--- src/rtl/f_div.sv ---
// Iterative IEEE-754 single-precision divider: restoring division, one quotient bit
// per cycle, round-to-nearest-even, flush-to-zero, constant latency for all operands.
module f_div #(
  parameter int DATA_W  = 32,
  parameter int EXP_W   = 8,
  parameter int LATENCY = 29
) (
  input  logic              clk,
  input  logic              rst,
  input  logic              running,
  input  logic              run,
  input  logic [DATA_W-1:0] in0,
  input  logic [DATA_W-1:0] in1,
  output logic [DATA_W-1:0] out0,
  output logic              done
);

  localparam int MAN_W = DATA_W - EXP_W - 1;
  localparam int Q_W   = MAN_W + 3;
  // One UNPACK and one ROUND cycle bracket the DIV state; DIV spends one cycle past
  // the last iteration latching the sticky bit.
  localparam logic [4:0] DIV_LAST = 5'(LATENCY - 3);
  localparam logic [EXP_W-1:0] EXP_MAX = '1;
  localparam logic [DATA_W-1:0] QNAN = {1'b0, EXP_MAX, 1'b1, {(MAN_W-1){1'b0}}};

  typedef enum logic [1:0] {IDLE, UNPACK, DIV, ROUND} state_t;

  state_t              state_q;
  logic [4:0]          cnt_q;
  logic [DATA_W-1:0]   a_q, b_q;
  logic                sign_q;
  logic signed [9:0]   ediff_q;
  logic [MAN_W:0]      mb_q;
  logic [Q_W-1:0]      rem_q, quo_q;
  logic                sticky_q;
  logic                spec_q;
  logic [DATA_W-1:0]   spec_val_q;
  logic [DATA_W-1:0]   out0_q;
  logic                done_q;

  assign out0 = out0_q;
  assign done = done_q;

  // Operand unpacking and special-case classification
  logic [EXP_W-1:0] ea, eb;
  logic [MAN_W-1:0] fa, fb;
  logic             za, zb, ia, ib, na, nb, sign_d;
  logic             spec_d;
  logic [DATA_W-1:0] spec_val_d;

  always_comb begin
    ea     = a_q[DATA_W-2 -: EXP_W];
    eb     = b_q[DATA_W-2 -: EXP_W];
    fa     = a_q[MAN_W-1:0];
    fb     = b_q[MAN_W-1:0];
    sign_d = a_q[DATA_W-1] ^ b_q[DATA_W-1];
    za     = (ea == '0);
    zb     = (eb == '0);
    ia     = (ea == EXP_MAX) && (fa == '0);
    ib     = (eb == EXP_MAX) && (fb == '0);
    na     = (ea == EXP_MAX) && (fa != '0);
    nb     = (eb == EXP_MAX) && (fb != '0);
    // NOTE: every always_comb output gets a default first so no path can infer a latch.
    spec_d     = 1'b1;
    spec_val_d = '0;
    if (na || nb || (za && zb) || (ia && ib))
      spec_val_d = QNAN;
    else if (ia || zb)
      spec_val_d = {sign_d, EXP_MAX, {MAN_W{1'b0}}};
    else if (za || ib)
      spec_val_d = {sign_d, {(DATA_W-1){1'b0}}};
    else
      spec_d = 1'b0;
  end

  // One restoring-division step
  logic           q_bit;
  logic [Q_W-1:0] rem_d, quo_d;

  always_comb begin
    q_bit = (rem_q >= Q_W'(mb_q));
    rem_d = Q_W'((q_bit ? rem_q - Q_W'(mb_q) : rem_q) << 1);
    quo_d = {quo_q[Q_W-2:0], q_bit};
  end

  // Normalise, round to nearest even, range check
  logic [MAN_W-1:0]  mant;
  logic [MAN_W:0]    mant_r;
  logic              guard, sticky, round_up;
  logic signed [9:0] exp_n, exp_r;
  logic [DATA_W-1:0] res_d;

  always_comb begin
    if (quo_q[Q_W-1]) begin
      mant   = quo_q[Q_W-2:2];
      guard  = quo_q[1];
      sticky = sticky_q | quo_q[0];
      exp_n  = ediff_q + 10'sd127;
    end else begin
      mant   = quo_q[Q_W-3:1];
      guard  = quo_q[0];
      sticky = sticky_q;
      exp_n  = ediff_q + 10'sd126;
    end
    round_up = guard & (sticky | mant[0]);
    mant_r   = {1'b0, mant} + (MAN_W+1)'(round_up);
    exp_r    = exp_n + $signed({9'd0, mant_r[MAN_W]});
    if (spec_q)
      res_d = spec_val_q;
    else if (exp_r >= 10'sd255)
      res_d = {sign_q, EXP_MAX, {MAN_W{1'b0}}};
    else if (exp_r <= 10'sd0)
      res_d = {sign_q, {(DATA_W-1){1'b0}}};
    else
      res_d = {sign_q, exp_r[EXP_W-1:0], mant_r[MAN_W-1:0]};
  end

  // NOTE: state uses non-blocking assignments so every register samples pre-edge values.
  always_ff @(posedge clk) begin
    if (rst) begin
      // NOTE: datapath registers are not reset; each is reloaded before it is read.
      state_q <= IDLE;
      cnt_q   <= '0;
      out0_q  <= '0;
      done_q  <= 1'b0;
    end else if (running) begin
      done_q <= 1'b0;
      case (state_q)
        IDLE: begin
          if (run) begin
            a_q     <= in0;
            b_q     <= in1;
            state_q <= UNPACK;
          end
        end
        UNPACK: begin
          sign_q     <= sign_d;
          ediff_q    <= $signed({2'b00, ea}) - $signed({2'b00, eb});
          mb_q       <= {~zb, fb};
          rem_q      <= Q_W'({~za, fa});
          quo_q      <= '0;
          cnt_q      <= '0;
          spec_q     <= spec_d;
          spec_val_q <= spec_val_d;
          state_q    <= DIV;
        end
        DIV: begin
          if (cnt_q == DIV_LAST) begin
            sticky_q <= (rem_q != '0);
            state_q  <= ROUND;
          end else begin
            rem_q <= rem_d;
            quo_q <= quo_d;
            cnt_q <= cnt_q + 5'd1;
          end
        end
        ROUND: begin
          out0_q <= res_d;
          done_q <= 1'b1;
          cnt_q  <= '0;
          if (run) begin
            a_q     <= in0;
            b_q     <= in1;
            state_q <= UNPACK;
          end else begin
            state_q <= IDLE;
          end
        end
        default: state_q <= IDLE;
      endcase
    end
  end

endmodule

--- config.mk ---
export PLATFORM = asap7
export DESIGN_NAME = f_div
export DESIGN_NICKNAME = d
export VERILOG_FILES = /design/src/rtl/f_div.sv
export SDC_FILE = /design/constraint.sdc
export NUM_CORES = 1
export LEC_CHECK = 0
export ABC_AREA = 1
export BUFFER_PORTS_ARGS = -buffer_cell BUFx2_ASAP7_75t_R
export CORE_MARGIN = 1
export CORE_UTILIZATION = 40
export CORNER = BC
export DETAILED_ROUTE_END_ITERATION = 10
export PLACE_DENSITY = 0.71
export SYNTH_ARGS = -nofsm -noshare
export SYNTH_HDL_FRONTEND = slang
export SYNTH_SLANG_ARGS = --single-unit
--- constraint.sdc ---
# times in ps, capacitances in fF
create_clock -name clk -period 470 [get_ports clk]
set_input_delay 94 -clock clk [delete_from_list [all_inputs] [get_ports clk]]
set_output_delay 94 -clock clk [all_outputs]
set_load 0.5 [all_outputs]
== After elaboration in Yosys (flattened, before gate mapping) ==
Index checks and enable logic that the tools add are counted.
Word-level totals
  register bits: 225
Cells by class
  equal/unequal tests: 9
  add/sub/neg operators: 7
  reductions and logical operators: 31
  bitwise operators: 7
  $lt $le $gt $ge: 3
  multiplexer cells: 22
Operators by type and width (count)
  one-hot mux 26 bit (2 select lines): 2
  two-way mux 32 bit: 3
  two-way mux 31 bit: 2
  two-way mux 26 bit: 2
  zero test 23 bit: 2
  nonzero test 23 bit: 2
  greater-or-equal comparator 26 x 24 -> 1 bit: 1
  nonzero test 26 bit: 1
  two-way mux 25 bit: 1
  subtractor 25 x 24 -> 25 bit: 1
  adder 23 x 1 -> 24 bit: 1
  two-way mux 23 bit: 1
  adder 10 x 8 -> 10 bit, second input constant: 2
  equality test 8 bit, second input constant: 2
  zero test 8 bit: 2
  AND reduction 4 bit: 3
  adder 10 x 2 -> 10 bit: 1
  greater-or-equal comparator 10 x 9 -> 1 bit, second input constant: 1
  less-or-equal comparator 10 x 1 -> 1 bit, second input constant: 1
  two-way mux 10 bit: 1
  one-hot mux 5 bit (2 select lines): 1
  AND reduction 3 bit: 3
  subtractor 8 x 8 -> 9 bit: 1
  one-hot mux 2 bit (4 select lines): 1
  18 further kinds: 41

== Longest topological paths before layout ==
  word-level depth: 10
  depth in mapped cells: 19
  depth with buffers taken out: 16

== Worst setup path before layout ==
OpenSTA, ideal clock, no wires.
  path kind: register to register
  from: reg quo_q[25]
  to: reg out0_q[10] (netlist: out0[10])
  arrival: 330.5 ps
  required time: 459.0 ps
  clock period less this slack: 341.4 ps
  stages on the path, launching flop included: 17
  path slack: 128.6 ps
  library setup time: 11.0 ps
  path buffers: 3
  cells stage by stage: DFFHQNx1 > BUFx6f > BUFx3 > NAND2x1 > NAND2x1 > NOR2x1 > NAND2x1 > NOR3x2 > NAND3x2 > NOR2x2 > NAND2x1 > XNOR2x2 > NOR2x1 > AOI21x1 > NAND3x2 > BUFx6f > OAI21x1
On the way
  longest elaborated chain between the ends: 9
  elaborated cells between the ends (all ways): 13
  those cells by class: 2 x add/sub; 2 x order compare; 7 x mux; 2 x bitwise
Ends and longest elaborated chain
  from (decl): RTL line 34  | logic [Q_W-1:0] rem_q, quo_q;
  from (signal assigned): RTL line 153  | quo_q <= quo_d;
  two-way mux 1 bit / two-way mux 23 bit (equally long branches): RTL line 94  | if (quo_q[Q_W-1]) begin
  bitwise OR 1 bit: RTL line 105  | round_up = guard & (sticky | mant[0]);
  AND 1 bit: RTL line 105
  adder 23 x 1 -> 24 bit: RTL line 106  | mant_r = {1'b0, mant} + (MAN_W+1)'(round_up);
  adder 10 x 2 -> 10 bit: RTL line 107  | exp_r = exp_n + $signed({9'd0, mant_r[MAN_W]});
  less-or-equal comparator 10 x 1 -> 1 bit: RTL line 112  | else if (exp_r <= 10'sd0)
  two-way mux 31 bit: RTL line 112
  two-way mux 31 bit *: RTL line 110  | else if (exp_r >= 10'sd255)
  two-way mux 32 bit *: RTL line 108  | if (spec_q)
  to (signal assigned): RTL line 158  | out0_q <= res_d;
  to (decl): RTL line 38  | logic [DATA_W-1:0] out0_q;
Every way passes the cells marked *; elsewhere a longest branch is shown, timed or not.
A chain may end at the register's enable or synchronous reset.

== Worst setup path in the final report ==
  from: reg quo_q[25]
  to: reg out0_q[5] (netlist: out0[5])
The elaborated chain is that of the path after synthesis.

==> results.md <==
- Yosys cell types: 37
- GRT Residual Overflow: 0
- Synthesized net count: 1,447
- Post-route minimum period: 402.7 ps
- R2R Setup Slk: 67 ps
- Seq/Total Area, Yosys: 34.06%
- Clock sink count: 195
- Clk buf depth: 2
- Via Count: 11,070
- VDD IR max: 4.650 mV
- Post-cts repair resize count: 0
- Crit path max fanout: 22
- Fill count: 2,057
- Gpl congestion: 0.5627
- First-iteration detailed-routing DRC count: 221
- P&R area growth vs syn: 8.629%
- Crit Path Class: flop to flop
- Setup Fix Bufs, Post-CTS: 0
- Fin crit share: 85.69%
- Post-Syn Area: 166.9 um^2
- M3 WL: 1474 um
- Pwr per Cell Area: 16,830 nW/um^2
- Leak: 113.6 nW
- Drt drc: 0
- Post-DP HPWL: 2425 um
- R2R Path Start: quo_q[25]$_SDFFCE_PN0P_
- Die height: 22.43 um
- Post-Syn Area per Cell: 0.1216 um^2
- CP arrival: 454 ps
- Max Clk Rate: 2483 MHz
- Fin cells: 1,617
- Max Cap Viol: 0
- Final hold violation count: 0
- Largest net degree at the start of global routing: 51
- Layout Skew: 4.947 ps
- Reg2reg path depth: 14
- Root Buffer: BUFx4
- DRT M2 WL: 1329 um
- Number of port buffers: 100
- RSZ-0062 raised after global routing: false
- Worst setup EP type: flop
- Outcome: complete, no violations
- Row cnt: 75
- Fin util: 43.99%
- Hold Slack: 37.05 ps
- GR Util All Layers: 7.575%
- First-pass GRT wire length: 4988 um
- Clock transition at the registers of the reported paths: 14 ps
- Required time worst endpoint: 521 ps
- Die Wd: 22.43 um
- Placed cell count: 1,585
- Hold endpoint: ediff_q[8]$_DFFE_PP_
- Share of async-settable or async-resettable flops after synthesis: 0%
- Core ar.: 412.3 um^2
- Final Max Tran Viols: 0
- Synthesis warning total: 1
- H-tree Lvls: 4
- Ratio of cells with drive above 1 in the final layout: 24.54%
- Post-synthesis register bit count: 195
- Hold Crit Depth: 1
- Biggest area consumer among synthesized cells: DFFHQNx1
- Synth cell count leaders: 207 x INVx1, 195 x DFFHQNx1, 173 x AO21x1, 159 x NOR2x1, 115 x NAND2x1
- ANT nets after route: 0
- Final Power: 3.051 mW
- DR vias/cell: 6.846
- Number of inserted diodes: 0
- Top_reg_cell synth: DFFHQNx1
- Total negative slack: 0 ps
- Initial core utilization: 40.50%
- Slew @ Worst Pin: 164.9 ps
- Skew-Pair Late Insertion Delay: 66 ps
- Cell count after synthesis: 1,373
- Synth top area share: 34.06%
- Routed WL: 3094 um
- Total CTS buffers: 17
- Nets: 1,528
- Vias in the first global route: 10,340
- Drt wl/cell: 1.913 um
- Top-Level Pins: 101
- Synth area leaders: DFFHQNx1 34%, AO21x1 9.1%, NOR2x1 8.3%
- Die area: 503.1 um^2
- Min-delay src: ediff_q[8]$_DFFE_PP_
- Hold buffer count at cts: 0
- Worst flop-to-flop path endpoint: out0[5]$_SDFFE_PP0P_
- M4 wire len: 232 um
- Worst slew margin: 48.48%
- Critical Path Source Type: flop
- First-pass DRT Iterations: 6
- Top-count cell post-synth: INVx1
- # setup viols final: 0
- Hold Path Class: flop to flop
- CTS tree: built
## metrics by stage
stage | instance area [um^2] | setup slack [ps]
2_1_floorplan | 166.9 | 128.6
3_3_place_gp | 175.3 | 82.18
3_5_place_dp | 175.3 | 76.12
4_1_cts | 181.3 | 71.62
5_1_grt | 181.3 | 50.79
6_report | 181.3 | 67.26
## final cells by class
cell class	count	area [um^2]	area share (%)
Tap cell	150	4.374	2.412
Clock buffer	26	5.190	2.862
Timing Repair Buffer	116	8.690	4.792
Clock inverter	6	0.8311	0.4583
Sequential cell	195	56.88	31.36
Inverter	208	9.113	5.025
Multi-Input combinational cell	916	96.27	53.09
## state kept, by name (all words and copies together) (netlist names), 2 cells and up
register,count
mb_q,24
spec_val_q,3
out0,32
quo_q,26
cnt_q,5
state_q,2
ediff_q,9
rem_q,26
b_q,32
a_q,32
## placed cells by master (no fill, tap or decap), types with 10 or more instances in the layout
cell type and count:
BUFx10 16, AND3x1 40, AND2x2 56, XNOR2x2 35, AO22x1 25, BUFx2 103, XOR2x2 36, NAND2x1 115
BUFx3 16, INVx1 207, DFFHQNx1 194, AOI21x1 50, AO21x1 173, NAND3x1 10, AND5x1 10, OAI21x1 83
NOR2x1 159, OA21x2 54
## per-layer routing
metal	track usage [%]	up-vias
M4	2.373	53
M6	0	0
M2	18.14	5980
M1	-	4593
M7	0	-
M5	1.659	2
M3	14.78	442
## worst max path at each step
stage | endpoint | cells after the start | from
floorplan | out0[10]$_SDFFE_PP0P_ | 16 | quo_q[25]$_SDFFCE_PN0P_
global placement | out0[5]$_SDFFE_PP0P_ | 14 | quo_q[25]$_SDFFCE_PN0P_
detailed placement | out0[8]$_SDFFE_PP0P_ | 17 | quo_q[25]$_SDFFCE_PN0P_
CTS | out0[8]$_SDFFE_PP0P_ | 14 | quo_q[25]$_SDFFCE_PN0P_
global route | out0[9]$_SDFFE_PP0P_ | 16 | quo_q[25]$_SDFFCE_PN0P_
finish | out0[5]$_SDFFE_PP0P_ | 14 | quo_q[25]$_SDFFCE_PN0P_
## worst max-delay path, stage by stage (launching register included)
cell	delay [ps]
DFFHQNx2	56
BUFx3	40
OAI21x1	26
NOR2x1	23
NAND2x2	18
NOR3x2	24
NAND3x2	28
NOR2x2	16
NAND2x1	11
XNOR2x2	31
INVx1	10
OAI21x1	8
AOI21x1	24
NAND3x2	38
OAI21x1	17
## cell families after synthesis
logic type                 count (synthesis)  share of synthesized area (%)
and+or+nand+nor                          439                          25.15
AOI/OAI and AO/OA                        395                          24.50
buffers and inverters                    262                          8.341
DFF                                      195                          34.06
xor gates and xnor gates                  71                          6.821
adders and majority gates                 11                          1.127
## report_power, final
group          internal [mW]  switching, mW  total (mW)  leakage (nW)
Clock                  0.318          0.242       0.560          5.44
Sequential             0.864          0.162        1.03          30.7
Combinational          0.703          0.762        1.47          77.4
(Power assumes the default switching activity.)
